===== src/rtl/register_file_stream_reader_pkg.sv =====
// Shared definitions for the register file readers: the walker FSM encoding
// and the default widths of the AXI-stream beat fields (tdata = word, tuser = address).
package register_file_stream_reader_pkg;

    localparam int RF_DATA_WIDTH = 32;
    localparam int RF_ADDR_WIDTH = 8;

    typedef enum logic [1:0] {
        ST_IDLE  = 2'd0,
        ST_READ  = 2'd1,
        ST_DRAIN = 2'd2
    } state_t;

endpackage


===== src/rtl/register_file_stream_reader_if.sv =====
// AXI-stream beat bundle emitted by the register file readers.
// tuser carries the register address the word was read from.
interface register_file_stream_reader_if
    import register_file_stream_reader_pkg::*;
#(
    parameter int DATA_WIDTH = RF_DATA_WIDTH,
    parameter int ADDR_WIDTH = RF_ADDR_WIDTH
);

    logic [DATA_WIDTH-1:0] tdata;
    logic [ADDR_WIDTH-1:0] tuser;
    logic                  tlast;
    logic                  tvalid;
    logic                  tready;

    modport master (
        output tdata,
        output tuser,
        output tlast,
        output tvalid,
        input  tready
    );

    modport slave (
        input  tdata,
        input  tuser,
        input  tlast,
        input  tvalid,
        output tready
    );

endinterface


===== src/rtl/register_file_stream_reader.sv =====
// Walks a contiguous register file window through one combinational read port
// and emits each word as an AXI-stream beat (address on tuser, tlast on the final word).
module register_file_stream_reader
    import register_file_stream_reader_pkg::*;
#(
    parameter int DATA_WIDTH = RF_DATA_WIDTH,
    parameter int ADDR_WIDTH = RF_ADDR_WIDTH
) (
    input  logic                  clk,
    input  logic                  reset,
    input  logic                  start,
    input  logic [ADDR_WIDTH-1:0] base_addr,
    input  logic [ADDR_WIDTH:0]   count,
    output logic                  busy,
    output logic                  done,
    output logic [ADDR_WIDTH-1:0] rf_addr,
    input  logic [DATA_WIDTH-1:0] rf_data,
    register_file_stream_reader_if.master m
);

    localparam logic [ADDR_WIDTH:0] REMAINING_ONE = {{ADDR_WIDTH{1'b0}}, 1'b1};

    state_t state;
    state_t state_next;

    logic [ADDR_WIDTH-1:0] ptr;
    logic [ADDR_WIDTH:0]   remaining;
    logic [DATA_WIDTH-1:0] tdata_reg;
    logic [ADDR_WIDTH-1:0] tuser_reg;
    logic                  tlast_reg;
    logic                  tvalid_reg;
    logic                  busy_reg;
    logic                  done_reg;

    logic take_start;
    logic zero_start;
    logic load;
    logic drain_ack;

    // The read port always looks at the walk pointer; the file answers in the same cycle.
    assign rf_addr  = ptr;
    assign busy     = busy_reg;
    assign done     = done_reg;
    assign m.tdata  = tdata_reg;
    assign m.tuser  = tuser_reg;
    assign m.tlast  = tlast_reg;
    assign m.tvalid = tvalid_reg;

    // State register.
    always_ff @(posedge clk) begin
        if (!reset) begin
            state <= ST_IDLE;
        end else begin
            state <= state_next;
        end
    end

    // Next-state and per-cycle control strobes.
    always_comb begin
        state_next = state;
        take_start = 1'b0;
        zero_start = 1'b0;
        load       = 1'b0;
        drain_ack  = 1'b0;
        case (state)
            ST_IDLE: begin
                if (start) begin
                    if (count != '0) begin
                        take_start = 1'b1;
                        state_next = ST_READ;
                    end else begin
                        zero_start = 1'b1;
                    end
                end
            end
            ST_READ: begin
                // The output register refills whenever it is empty or being consumed.
                load = !tvalid_reg || m.tready;
                if (load && (remaining == REMAINING_ONE)) begin
                    state_next = ST_DRAIN;
                end
            end
            ST_DRAIN: begin
                if (tvalid_reg && m.tready) begin
                    drain_ack  = 1'b1;
                    state_next = ST_IDLE;
                end
            end
            default: begin
                state_next = ST_IDLE;
            end
        endcase
    end

    // Window pointers, output beat register and status flags.
    always_ff @(posedge clk) begin
        if (!reset) begin
            ptr        <= '0;
            remaining  <= '0;
            tdata_reg  <= '0;
            tuser_reg  <= '0;
            tlast_reg  <= 1'b0;
            tvalid_reg <= 1'b0;
            busy_reg   <= 1'b0;
            done_reg   <= 1'b0;
        end else begin
            done_reg <= zero_start || drain_ack;
            if (take_start) begin
                ptr       <= base_addr;
                remaining <= count;
                busy_reg  <= 1'b1;
            end
            if (load) begin
                tdata_reg  <= rf_data;
                tuser_reg  <= ptr;
                tvalid_reg <= 1'b1;
                tlast_reg  <= (remaining == REMAINING_ONE);
                ptr        <= ptr + 1'b1;
                remaining  <= remaining - 1'b1;
            end
            if (drain_ack) begin
                tvalid_reg <= 1'b0;
                tlast_reg  <= 1'b0;
                busy_reg   <= 1'b0;
            end
        end
    end

endmodule


===== src/flat_wrapper.sv =====
// flat-port wrapper written by rule: the top's interface ports become plain ports
module register_file_stream_reader_flat import register_file_stream_reader_pkg::*;
#(
    parameter int DATA_WIDTH = RF_DATA_WIDTH,
    parameter int ADDR_WIDTH = RF_ADDR_WIDTH
)
  (clk, reset, start, base_addr, count, busy, done, rf_addr, rf_data, m_tdata, m_tuser, m_tlast, m_tvalid, m_tready);
  register_file_stream_reader_if #(.DATA_WIDTH(DATA_WIDTH), .ADDR_WIDTH(ADDR_WIDTH)) m_i ();
  input  logic clk;
  input  logic reset;
  input  logic start;
  input  logic [ADDR_WIDTH-1:0] base_addr;
  input  logic [ADDR_WIDTH:0] count;
  output logic busy;
  output logic done;
  output logic [ADDR_WIDTH-1:0] rf_addr;
  input  logic [DATA_WIDTH-1:0] rf_data;
  output wire logic [$bits(m_i.tdata)-1:0] m_tdata;
  output wire logic [$bits(m_i.tuser)-1:0] m_tuser;
  output wire logic [$bits(m_i.tlast)-1:0] m_tlast;
  output wire logic [$bits(m_i.tvalid)-1:0] m_tvalid;
  input wire logic [$bits(m_i.tready)-1:0] m_tready;
  assign m_tdata = m_i.tdata;
  assign m_tuser = m_i.tuser;
  assign m_tlast = m_i.tlast;
  assign m_tvalid = m_i.tvalid;
  assign m_i.tready = m_tready;
  register_file_stream_reader #(.DATA_WIDTH(DATA_WIDTH), .ADDR_WIDTH(ADDR_WIDTH)) u_core (.clk(clk), .reset(reset), .start(start), .base_addr(base_addr), .count(count), .busy(busy), .done(done), .rf_addr(rf_addr), .rf_data(rf_data), .m(m_i));
endmodule

===== config.mk =====
export PLATFORM = ihp-sg13g2
export DESIGN_NAME = register_file_stream_reader_flat
export DESIGN_NICKNAME = d
export VERILOG_FILES = /design/src/rtl/register_file_stream_reader_pkg.sv /design/src/rtl/register_file_stream_reader_if.sv /design/src/rtl/register_file_stream_reader.sv /design/src/flat_wrapper.sv
export SDC_FILE = /design/constraint.sdc
export NUM_CORES = 1
export LEC_CHECK = 0
export BUFFER_PORTS_ARGS = -buffer_cell sg13g2_buf_4
export CAP_MARGIN = 20
export CORE_ASPECT_RATIO = 0.8
export CORE_MARGIN = 22
export CORE_UTILIZATION = 52
export DETAILED_ROUTE_END_ITERATION = 12
export PLACE_DENSITY = 0.83
export SLEW_MARGIN = 5
export SYNTH_ARGS = -nofsm -noshare
export SYNTH_HDL_FRONTEND = slang
export SYNTH_SLANG_ARGS = --single-unit

===== constraint.sdc =====
create_clock -name clk -period 1.3 [get_ports clk]
set_input_delay 0.065 -clock clk [delete_from_list [all_inputs] [get_ports clk]]
set_output_delay 0.065 -clock clk [all_outputs]
set_load 0.02 [all_outputs]

Yosys cells after proc, flatten, opt, wreduce, memory -nomap -nowiden
Index checks and enable logic that the tools add are counted.
Word-level totals
  word-level logic and storage cells: 47
  bits in registers: 63
  output and inout port bits: 52
Operators by class
  bitwise operators: 1
  mux-type cells: 18
  reductions and logical operators: 10
  equality and inequality tests: 7
  $add $sub $neg: 2
Operator list (number)
  9-bit two-way mux: 2
  8-bit two-way mux: 2
  9-bit by 1-bit equality test with 1-bit output, second input constant: 1
  1-bit two-way mux: 9
  9-bit nonzero test: 1
  9-bit by 1-bit subtractor with 9-bit output, second input constant: 1
  8-bit by 1-bit adder with 8-bit output, second input constant: 1
  2-bit two-way mux: 4
  2-bit by 1-bit inequality test with 1-bit output, second input constant: 3
  2-bit case mux with 3 select lines: 1
  4-bit AND reduction: 1
  2-bit by 1-bit equality test with 1-bit output, second input constant: 1
  2-bit equality test, second input constant: 1
  1-bit logical AND: 2
  2-bit logical NOT: 1
  1-bit logical OR: 2
  2-bit inequality test, second input constant: 1
  2-bit nonzero test: 1
  2-bit OR reduction: 1
  1-bit logical NOT: 1
  1-bit inverter: 1

Depth between registers and ports, before layout
Gate-level depths: netlist of run 1.
  word-level depth: 6
  gate-level depth with buffers: 6
  depth with buffers taken out: 5

Least setup slack after synthesis of run 1
Ideal clock, no wire load.
  path type: flip-flop to flip-flop
  start point: register u_core.ptr[1] (netlist: u_core.rf_addr[1])
  end point: register u_core.ptr[5] (netlist: u_core.rf_addr[5])
  setup time: 0.125 ns
  stages on the path, launching flop included: 6
  setup slack: 0.295 ns
  required time: 1.175 ns
  arrival time: 0.880 ns
  cells stage by stage: dfrbpq_1 nand4_1 nor3_1 a221oi_1 a21oi_1 a21oi_1
Between the ends
  word-level cells in the longest chain between the ends: 2
Ends and longest elaborated chain
  start: declaration: RTL line register_file_stream_reader.sv:26  | logic [ADDR_WIDTH-1:0] ptr;
  start signal: assignment: RTL line register_file_stream_reader.sv:109  | ptr <= base_addr;
  start signal: assignment: RTL line register_file_stream_reader.sv:118  | ptr <= ptr + 1'b1;
  8-bit by 1-bit adder with 8-bit output: RTL line register_file_stream_reader.sv:118
  8-bit two-way mux: RTL line register_file_stream_reader.sv:113  | if (load) begin
Every way passes these cells.
A chain may end at the register's enable or synchronous reset.

Worst setup path in the final report of run 1
  start point: register u_core.state[0]
  end point: register u_core.ptr[5] (netlist: u_core.rf_addr[5])
Between the ends
  word-level cells in the longest chain between the ends: 3
  elaborated cells on any way between the ends: 6
Ends and longest elaborated chain
  start: declaration: RTL line register_file_stream_reader.sv:23  | state_t state;
  start signal: assignment: RTL line register_file_stream_reader.sv:54  | state <= state_next;
  2-bit by 1-bit equality test with 1-bit output / 2-bit logical NOT (equally long branches): RTL line register_file_stream_reader.sv:65  | case (state)
  1-bit two-way mux: RTL line register_file_stream_reader.sv:65
  8-bit two-way mux / 2-bit nonzero test (equally long branches)
Several ways; a longest one is shown, not always the timed one.

==> results.md, run 1 <==
* Outcome: finished, violations left
* Failing checks: max-fanout violations
* TritonCTS clock tree: built
* Hpwl dp at 10.5 mm
* Max-fanout violation count at 1
* DRC at 0
* Max layer used: Metal5
* Total GRT Usage at 0.0971
* Global route overflow at 0
* Number of synthesized register bits at 63
* Crit Path Class: flop to flop
* Clk slew on worst S/H paths at 30 ps
* Slowest cell on the critical path: dfrbpq_1
* Final core utilization at 0.885
* H-Tree Depth at 4
* Die footprint at 21,300 µm²
* Max reg flops at 32
* Pin count of the biggest net entering global routing at 17
* Switching Share at 0.196
* Fmax achieved at 847 MHz
* Root Buffer: buf_4
* Most frequent cells in the layout: 106 x buf_4, 100 x nand2_1, 63 x dfrbpq_1, 63 x tiehi, 61 x a21oi_1
* Max IR drop VDD at 8050 µV
* Antenna-violating nets left at 0
* # port buffers at 104
* Synth warnings at 1
* Area growth, synth to finish at 62.3%
* Boundary pin count at 105
* Switch Pwr at 1.01 mW
* Most common cell after layout, fill and taps aside: buf_4
* Multiplexer area fraction after synthesis at 0
* Layout Nets at 634
* Worst path most repeated cell: a21oi_1
* Critical Path Sink Type: flop
* Hold Crit Class: input port to flop
* Cells after Synth at 326
* First-pass GRT wire length at 22.5 mm
* Final-report max-slew violation count at 0
* Max cap viols at 0
* First-pass DRT Iterations at 4
* Drt total wl at 14.6 mm
* Final hold slack at 9.10 ps
* Sequential power share at 0.560
* Mapped Area at 5390 µm²
* Vias in the first global route at 3,255
* Metal3 Wirelength at 6.24 mm
* Worst slew pin tran at 260 ps
* CTS Sinks at 63
* Total CTS buffers at 17
* Initial antenna violation count at 0
* Xor and xnor area share after synthesis at 0.0215
* Final period utilization at 0.908
* Synth unique cells at 30
* Initial Util at 0.545
* Vias at 3,099
* Metal4 WL post-DR at 500 µm
* WL/cell at 25.2 µm
* Gpl congestion at 0.530
* CP max FO at 6
* Final setup fails at 0
* Layout Skew at 3.76 ps
* Leakage at 158 nW
* Worst reg-to-reg setup slack at 120 ps
* Worst EP arrival at 1390 ps
* Clock power share at 0.286
* # Taps at 0
* Worst-skew pair later-pin latency at 330 ps
* Row Count at 23
* Ant. Diodes at 0
* Crit start category: flop
* CP peak stage delay at 260 ps
* Min Tclk post-route at 1180 ps
* Crit path required time at 1510 ps
* Tot Pwr at 5.14 mW
* RSZ-0062 raised after global routing: no
* Critical path, cell by cell: nand2b_1 -> buf_1 -> nor3_1 -> a221oi_1 -> a21oi_1 -> a21oi_1
* Routed vias/inst at 5.34
* Largest family of logic cells by synthesized area: simple AND/OR/NAND/NOR gates
* Core ar. at 9890 µm²
* Post-CTS setup buffers at 0
* Die Y-Extent at 135 µm
* Share of cells above drive strength 1 at 0.231
* Syn Area/Cell at 16.5 µm²
* Slew headroom at 0.896
* Simple-gate share of the synthesized area at 0.216
* Final Hold Fails at 0
* DIE WIDTH at 158 µm
* Compound-cell area share of the yosys netlist at 0.156
* P_int at 4.13 mW
* Sequential area share after synthesis at 0.572
* 1st-iter DRT viols at 177
* Clock buffer depth at 2
* Power per cell area at 587 nW/µm²
* Final TNS setup at 0 ps
* Comb pwr share at 0.153
* Metal2 wire length at 7.88 mm
==> kinds of logic after synthesis <==
family | count (synthesis)
compound gates | 87
xor+xnor | 8
buf+inv | 24
flops | 63
other cells | 1
simple gates | 143
==> path summary, 6_finish.rpt <==
path	start	end	cells after the start
setup / recovery	u_core.state[0]	u_core.rf_addr[5]	6
hold / removal	count[4]	u_core.remaining[4]	4
setup reg to reg	u_core.state[0]	u_core.rf_addr[5]	6
hold reg to reg	u_core.m.tdata[31]	u_core.m.tdata[31]	2
==> power groups by stage <==
stage                     clock (mW)  combinational, mW  sequential [mW]
after floorplan                    0              0.280             2.94
after global placement             0              0.652             2.89
after detailed placement           0              0.663             2.90
after CTS                       1.48              0.764             2.87
after global routing            1.56              0.853             2.89
final                           1.47              0.788             2.88
==> timing repair <==
item	in CTS	in global routing
gates resized for setup	0	4
hold buffers	50	1
endpoints found under the setup margin	0	5
endpoints found under the hold margin	53	1
==> critical path: cells and delay by family, from the launching register on <==
| family | cells | cell delay, ps |
|---|---|---|
| AND/OR/NAND/NOR | 2 | 350 |
| AO/OA/AOI/OAI | 3 | 320 |
| flip-flops | 1 | 260 |
| buffers and inverters | 1 | 120 |
==> routing by layer <==
metal / up-vias / track usage
Metal4: 3 / 0.00153
Metal2: 1411 / 0.253
Metal5: - / 0
Metal1: 1610 / -
Metal3: 75 / 0.147
==> synthesized netlist by cell type, drive strengths merged <==
library cell	count	area, µm²
a21o	1	12.7
a21oi	62	568
a221oi	5	72.6
a22oi	9	97.6
and2	3	27.2
buf	19	149
dfrbpq	63	3090
inv	5	27.2
nand2	101	737
nand2b	5	45.4
nand3	6	54.4
nand3b	3	38.1
nand4	2	21.8
nor2	7	50.8
nor2b	4	39.9
nor3	2	18.1
nor4	6	87.1
o21ai	10	90.7
or2	2	18.1
or3	1	12.7
or4	1	14.5
tiehi	1	7.26
xnor2	4	58.1
xor2	4	58.1
==> metrics by stage <==
step / setup WS [ps] / std cells / instance area [µm²]
after floorplan: 295 / 388 / 5840
after global placement: 146 / 511 / 7500
after detailed placement: 136 / 511 / 7500
after CTS: 91.4 / 579 / 8720
after global routing: 44.7 / 580 / 8750
final: 119 / 580 / 8750
==> cell type report <==
cell class / instances / area [µm²]
tie cells: 63 / 457
fillers: 315 / 1140
multi-input cells: 238 / 2140
clock inverters: 1 / 5.44
repair buffers: 193 / 2650
clock buffers: 17 / 392
flip-flops and latches: 63 / 3090
inverters: 5 / 27.2
(Power assumes the default switching activity.)
==> inputs of run 2 (changes only) <==
Settings changed: BUFFER_PORTS_ARGS -buffer_cell sg13g2_buf_4 to -buffer_cell sg13g2_buf_2, SKIP_LAST_GASP set to 1.
==> run 2 against run 1 <==
Compared with the run above:
- the run still ends with max-fanout violations unresolved
- clock power about the same
- register-to-register slack worse by 60 ps
- sequential power barely moved
- cell count down 0.17%
- sequential share of layout area grew 2.6 points
- clock skew fell by 1.4 ps
- count of clock-buffer cells in the layout stayed put
- worst setup slack lost 63 ps
- critical path type unchanged
- largest cell class unchanged
==> results.md, run 2 (synthesis results as in run 1) <==
* Outcome: finished, violations left
* Failing checks: max-fanout violations
* Most frequent cells in the layout: 112 x buf_2, 100 x nand2_1, 63 x dfrbpq_1, 63 x tiehi, 61 x a21oi_1
* Switch Pwr at 0.986 mW (-2.3%)
* Post-Layout Inst Area at 8150 µm² (-6.9%)
* Switching Share at 0.196 (-0.000519)
* Critical Path Sink Type: flop
* Final setup fails at 0 (unchanged)
* Metal4 Usage GRT at 0.00263 (+0.00110)
* Initial Util at 0.545 (unchanged)
* Crit Path Class: flop to flop
* Total CTS buffers at 17 (unchanged)
* Final-report max-slew violation count at 0 (unchanged)
* Multi-input gate area at 2120 µm² (-0.68%)
* Ant. Diodes at 0 (unchanged)
* Pin count of the biggest net entering global routing at 17 (unchanged)
* P_int at 4.05 mW (-2.0%)
* Critical path, cell by cell: or4_1 -> nor4_1 -> nand2_1 -> nand3_1 -> a21oi_1
* DP Worst Slack at 100 ps (-36.3 ps)
* Max cap viols at 0 (unchanged)
* Total GRT Usage at 0.0907 (-0.00638)
* Max-fanout violation count at 1 (unchanged)
* Layout Skew at 2.37 ps (-1.39 ps)
* Slew headroom at 0.845 (-0.0516)
* Boundary pin count at 105 (unchanged)
* # port buffers at 104 (unchanged)
* Routed vias/inst at 5.44 (+1.8%)
* Routing usage on Metal3 at 0.141 (-0.00620)
* Drt total wl at 14.2 mm (-3.0%)
* Final setup margin at 55.7 ps (-63.5 ps)
* Min-delay src: count[8]
* First-pass DRT Iterations at 4 (unchanged)
* Crit start category: flop
* Final core utilization at 0.824 (-0.0615)
* Setup crit start: u_core.remaining[1]
* DRC at 0 (unchanged)
* Cell Count Post-Placement at 511 (unchanged)
* Comb pwr share at 0.139 (-0.014)
* Antenna-violating nets left at 0 (unchanged)
* Initial antenna violation count at 0 (unchanged)
* TritonCTS clock tree: built
* Gpl congestion at 0.523 (-1.3%)
* Row Count at 23 (unchanged)
* Max reg flops at 32 (unchanged)
* Metal2 usage at 0.231 (-0.0223)
* # fillers at 398 (+26%)
* Min Tclk post-route at 1240 ps (+63.5 ps)
* Final hold slack at 36.5 ps (+27.4 ps)
* Clock buffer depth at 2 (unchanged)
* First-pass GRT wire length at 21.0 mm (-6.4%)
* Final TNS setup at 0 ps (unchanged)
* Die footprint at 21,300 µm² (unchanged)
* Max IR drop VDD at 31,900 µV (+300%)
* Vias at 3,148 (+1.6%)
* Die Y-Extent at 135 µm (unchanged)
* Clock power share at 0.291 (+0.005)
* Global route overflow at 0 (unchanged)
* Vias in the first global route at 3,145 (-3.4%)
* Core ar. at 9890 µm² (unchanged)
* Storage element area at 3090 µm² (unchanged)
* Placed Area at 6930 µm² (-7.6%)
* Worst reg-to-reg setup slack at 60 ps (-60 ps)
* Hpwl dp at 10.6 mm (+0.84%)
* Final Instance Count excl. Fillers at 579 (-0.17%)
* Worst slew pin tran at 389 ps (+130 ps)
* 1st-iter DRT viols at 210 (+19%)
* Power per cell area at 618 nW/µm² (+5.3%)
* Crit path required time at 1510 ps (about the same)
* Final Hold Fails at 0 (unchanged)
* CP peak stage delay at 330 ps (+70 ps)
* Slowest cell on the critical path: nor4_1
* Hold Crit Class: input port to flop
* Fmax achieved at 804 MHz (-5.1%)
* Layout Nets at 633 (-0.16%)
* DIE WIDTH at 158 µm (unchanged)
* Most common cell after layout, fill and taps aside: buf_2
* Worst EP arrival at 1450 ps (+60 ps)
* CTS Sinks at 63 (unchanged)
* WL/cell at 24.5 µm (-2.9%)
* Share of cells above drive strength 1 at 0.235 (+0.00385)
* Leakage at 170 nW (+7.4%)
* Tot Pwr at 5.03 mW (-2.1%)
* Worst-skew pair later-pin latency at 330 ps (about the same)
* GR peak layer: Metal2
* Worst R2R Start: u_core.remaining[1]
* Sequential power share at 0.570 (+0.010)
* Root Buffer: buf_4
* # Taps at 0 (unchanged)
* Clk slew on worst S/H paths at 30 ps (about the same)
* CP max FO at 5 (-1)
* Area growth, synth to finish at 51.1%
* Final period utilization at 0.957 (+0.0488)
* H-Tree Depth at 4 (unchanged)
## run 2: changes by cell type in the layout (fill, tap and decap cells not counted), moves of 2 or more
cell | before | now
buf_2 | 4 | 112
buf_4 | 106 | 3
buf_1 | 32 | 29
dlygate4sd3_1 | 51 | 49
## run 2: per-layer routing
metal   vias to the layer above  wire [µm]  part of all wire
Metal1                     1602          -                 -
Metal2                     1452       7380              0.52
Metal3                       94       6210              0.44
Metal4                        0        608             0.043
Metal5                        -          0                 0
## run 2: worst paths after layout
check,depth (start not counted),endpoint
worst max-delay path,5,u_core.remaining[6]
worst min-delay path,3,u_core.remaining[8]
worst min register to register,2,u_core.m.tdata[20]
worst max register to register,5,u_core.remaining[6]
## run 2: critical path: cells and delay by family, from the launching register on
family           cells  cell delay, ps
AO/OA/AOI/OAI        1              70
flip-flops           1             220
AND/OR/NAND/NOR      4             830
## run 2: area by class of cell
| class | instances | area share |
|---|---|---|
| Clock buffer | 17 | 0.0481 |
| Clock inverter | 1 | 0.000668 |
| Inverter | 5 | 0.00334 |
| Multi-Input combinational cell | 238 | 0.261 |
| Sequential cell | 63 | 0.379 |
| Tie cell | 63 | 0.0561 |
| Timing Repair Buffer | 192 | 0.252 |
## run 2: power groups by stage
stage          clock (mW)  sequential, mW  combinational (mW)
2_1_floorplan           0            2.94               0.280
3_3_place_gp            0            2.88               0.574
4_1_cts              1.48            2.86               0.685
5_1_grt              1.56            2.88               0.765
6_report             1.46            2.87               0.701
3_5_place_dp            0            2.89               0.592
## run 2: timing repair
item	in CTS	in global routing
setup endpoints to repair	0	21
gates resized for setup	0	3
hold endpoints to repair	50	1
hold buffers	48	1
setup buffers	0	1
==> inputs of run 3 (changes only) <==
Settings changed: CAP_MARGIN 20 to 30, CORE_UTILIZATION 52 to 53, CTS_BUF_LIST set to sg13g2_buf_8, PLACE_DENSITY 0.83 to 0.85.
==> run 3 against run 2 <==
Compared with the run above:
- the flow still finishes with violations (max-fanout violations)
- cell count decreased by 8.8%
- non-clock buffer count fell by 51
- sequential share of layout area grew 4.0 points
- count of clock-buffer cells in the layout is the same
- global-route usage down 0.57 points
- clock skew is 1.5 ps higher
- via count fell by 9.4%
- worst setup slack gained 54 ps
- largest cell class unchanged
==> results.md, run 3 (synthesis results as in run 1) <==
* Outcome: finished, violations left
* Failing checks: max-fanout violations
* Worst-skew pair later-pin latency at 220 ps (-110 ps)
* Gpl congestion at 0.542 (+3.7%)
* H-Tree Depth at 4 (unchanged)
* Leakage at 194 nW (+14%)
* Hpwl dp at 10.4 mm (-1.6%)
* Cells on worst reg2reg path at 6 (+1)
* Hold depth at 3 (unchanged)
* Comb pwr share at 0.123 (-0.016)
* Total CTS buffers at 17 (unchanged)
* Pin count of the biggest net entering global routing at 17 (unchanged)
* Fmax achieved at 840 MHz (+4.6%)
* Crit Path Class: flop to flop
* Boundary pin count at 105 (unchanged)
* Final TNS setup at 0 ps (unchanged)
* # fillers at 432 (+8.5%)
* Worst EP arrival at 1280 ps (-170 ps)
* Share of cells above drive strength 1 at 0.252 (+0.0170)
* # Taps at 0 (unchanged)
* Multi-input gate area at 2130 µm² (+0.17%)
* Routed vias/inst at 5.40 (-0.69%)
* Final period utilization at 0.915 (-0.0417)
* Worst Hold End: u_core.m.tdata[28]
* Max IR drop VDD at 9470 µV (-70%)
* Initial Util at 0.552 (+0.00699)
* Vias at 2,851 (-9.4%)
* First-pass GRT wire length at 19.9 mm (-5.4%)
* First-pass DRT Iterations at 4 (unchanged)
* Power per cell area at 672 nW/µm² (+8.8%)
* Final Hold Fails at 0 (unchanged)
* Worst reg-to-reg setup slack at 110 ps (+50 ps)
* # port buffers at 104 (unchanged)
* Sequential power share at 0.580 (+0.010)
* Final-report max-slew violation count at 0 (unchanged)
* Final setup fails at 0 (unchanged)
* Placed Area at 6960 µm² (+0.45%)
* DIE WIDTH at 157 µm (-0.68%)
* Crit start category: flop
* Worst slew pin tran at 250 ps (-139 ps)
* Clock power share at 0.297 (+0.006)
* Die footprint at 21,000 µm² (-1.3%)
* WL/cell at 24.2 µm (-1.1%)
* CP max FO at 8 (+3)
* 1st-iter DRT viols at 240 (+14%)
* Final hold slack at 17.7 ps (-18.8 ps)
* Tot Pwr at 4.95 mW (-1.5%)
* Max reg flops at 32 (unchanged)
* Switching Share at 0.192 (-0.00421)
* Metal2 wire length at 6.83 mm (-7.4%)
* Layout Nets at 582 (-8.1%)
* Most common cell after layout, fill and taps aside: buf_2
* CTS Sinks at 63 (unchanged)
* Metal3 Wirelength at 5.66 mm (-8.9%)
* Max cap viols at 0 (unchanged)
* DRC at 0 (unchanged)
* Hold Crit Class: input port to flop
* Worst R2R Start: u_core.state[1]
* Global route overflow at 0 (unchanged)
* Hold Buf Count CTS at 0 (-100%)
* Initial antenna violation count at 0 (unchanged)
* Crit path required time at 1390 ps (-120 ps)
* Metal4 WL post-DR at 311 µm (-49%)
* Antenna-violating nets left at 0 (unchanged)
* P_int at 4.00 mW (-1.0%)
* Layout Skew at 3.90 ps (+1.53 ps)
* Clk slew on worst S/H paths at 30 ps (about the same)
* Die Y-Extent at 134 µm (-0.64%)
* RR Endpoint: u_core.rf_addr[6]
* Total GRT Usage at 0.0850 (-0.00574)
* Core ar. at 9770 µm² (-1.3%)
* Min Tclk post-route at 1190 ps (-54.3 ps)
* Ant. Diodes at 0 (unchanged)
* Drt total wl at 12.8 mm (-9.8%)
* Vias in the first global route at 2,990 (-4.9%)
* Storage element area at 3090 µm² (unchanged)
* Min-delay src: rf_data[28]
* Critical Path Sink Type: flop
* Switch Pwr at 0.949 mW (-3.7%)
* Row Count at 23 (unchanged)
* RSZ-0062 raised after global routing: no
* Root Buffer: buf_8
* Area growth, synth to finish at 36.7%
* Post-Layout Inst Area at 7370 µm² (-9.5%)
* Max-fanout violation count at 1 (unchanged)
* Most frequent cells in the layout: 107 x buf_2, 100 x nand2_1, 63 x dfrbpq_1, 63 x tiehi, 61 x a21oi_1
* TritonCTS clock tree: built
* Slew headroom at 0.900 (+0.0553)
* Clock buffer depth at 2 (unchanged)
## run 3: changes by cell type in the layout (fill, tap and decap cells not counted), sizes merged
cell         delta
buf             -2
dlygate4sd3    -49
## run 3: worst max-delay path, cell delays in order, from the launching register on
cell      delay [ps]
dfrbpq_1         220
nand2b_1         110
nor2_1           170
buf_2            190
buf_1            180
a22oi_1          100
a21oi_1           80
## run 3: worst max path at each step
stage / from / endpoint / cells after the start
5_1_grt: u_core.m.tvalid / u_core.m.tdata[24] / 6
6_report: u_core.state[1] / u_core.rf_addr[6] / 6
4_1_cts: u_core.state[0] / u_core.m.tdata[24] / 6
3_5_place_dp: u_core.state[0] / u_core.m.tdata[24] / 6
3_3_place_gp: u_core.m.tvalid / u_core.m.tdata[30] / 6
2_1_floorplan: u_core.rf_addr[1] / u_core.rf_addr[5] / 5
## run 3: routing by layer
layer   share of wire  GRT usage  up-vias
Metal5              0          0        -
Metal4          0.024          0        0
Metal3           0.44      0.131       65
Metal2           0.53      0.220     1285
Metal1              -          -     1501
## run 3: what timing repair did
item / in CTS / in global routing
setup buffers: 0 / 0
resized for setup: 0 / 1
endpoints found under the setup margin: 0 / 15
hold endpoints to repair: 0 / 0
## run 3: area by class of cell
class,count,area share
Sequential cell,63,0.419
Multi-Input combinational cell,238,0.289
Timing Repair Buffer,141,0.172
Tie cell,63,0.0620
Clock buffer,17,0.0544
Inverter,5,0.00369
Clock inverter,1,0.000739
## run 3: stage by stage
stage | instances | util | worst slack, ps
after CTS | 528 | 0.754 | 92.7
after floorplan | 388 | - | 295
after detailed placement | 510 | 0.713 | 101
final | 528 | 0.755 | 110
after global routing | 528 | 0.755 | 1.78
after global placement | 510 | 0.713 | 176
## run 3: power by group through the flow
stage	Clock, mW	Sequential, mW	Combinational, mW
finish	1.47	2.87	0.609
CTS	1.49	2.87	0.604
floorplan	0	2.94	0.280
detailed placement	0	2.89	0.600
global route	1.57	2.88	0.670
global placement	0	2.89	0.583
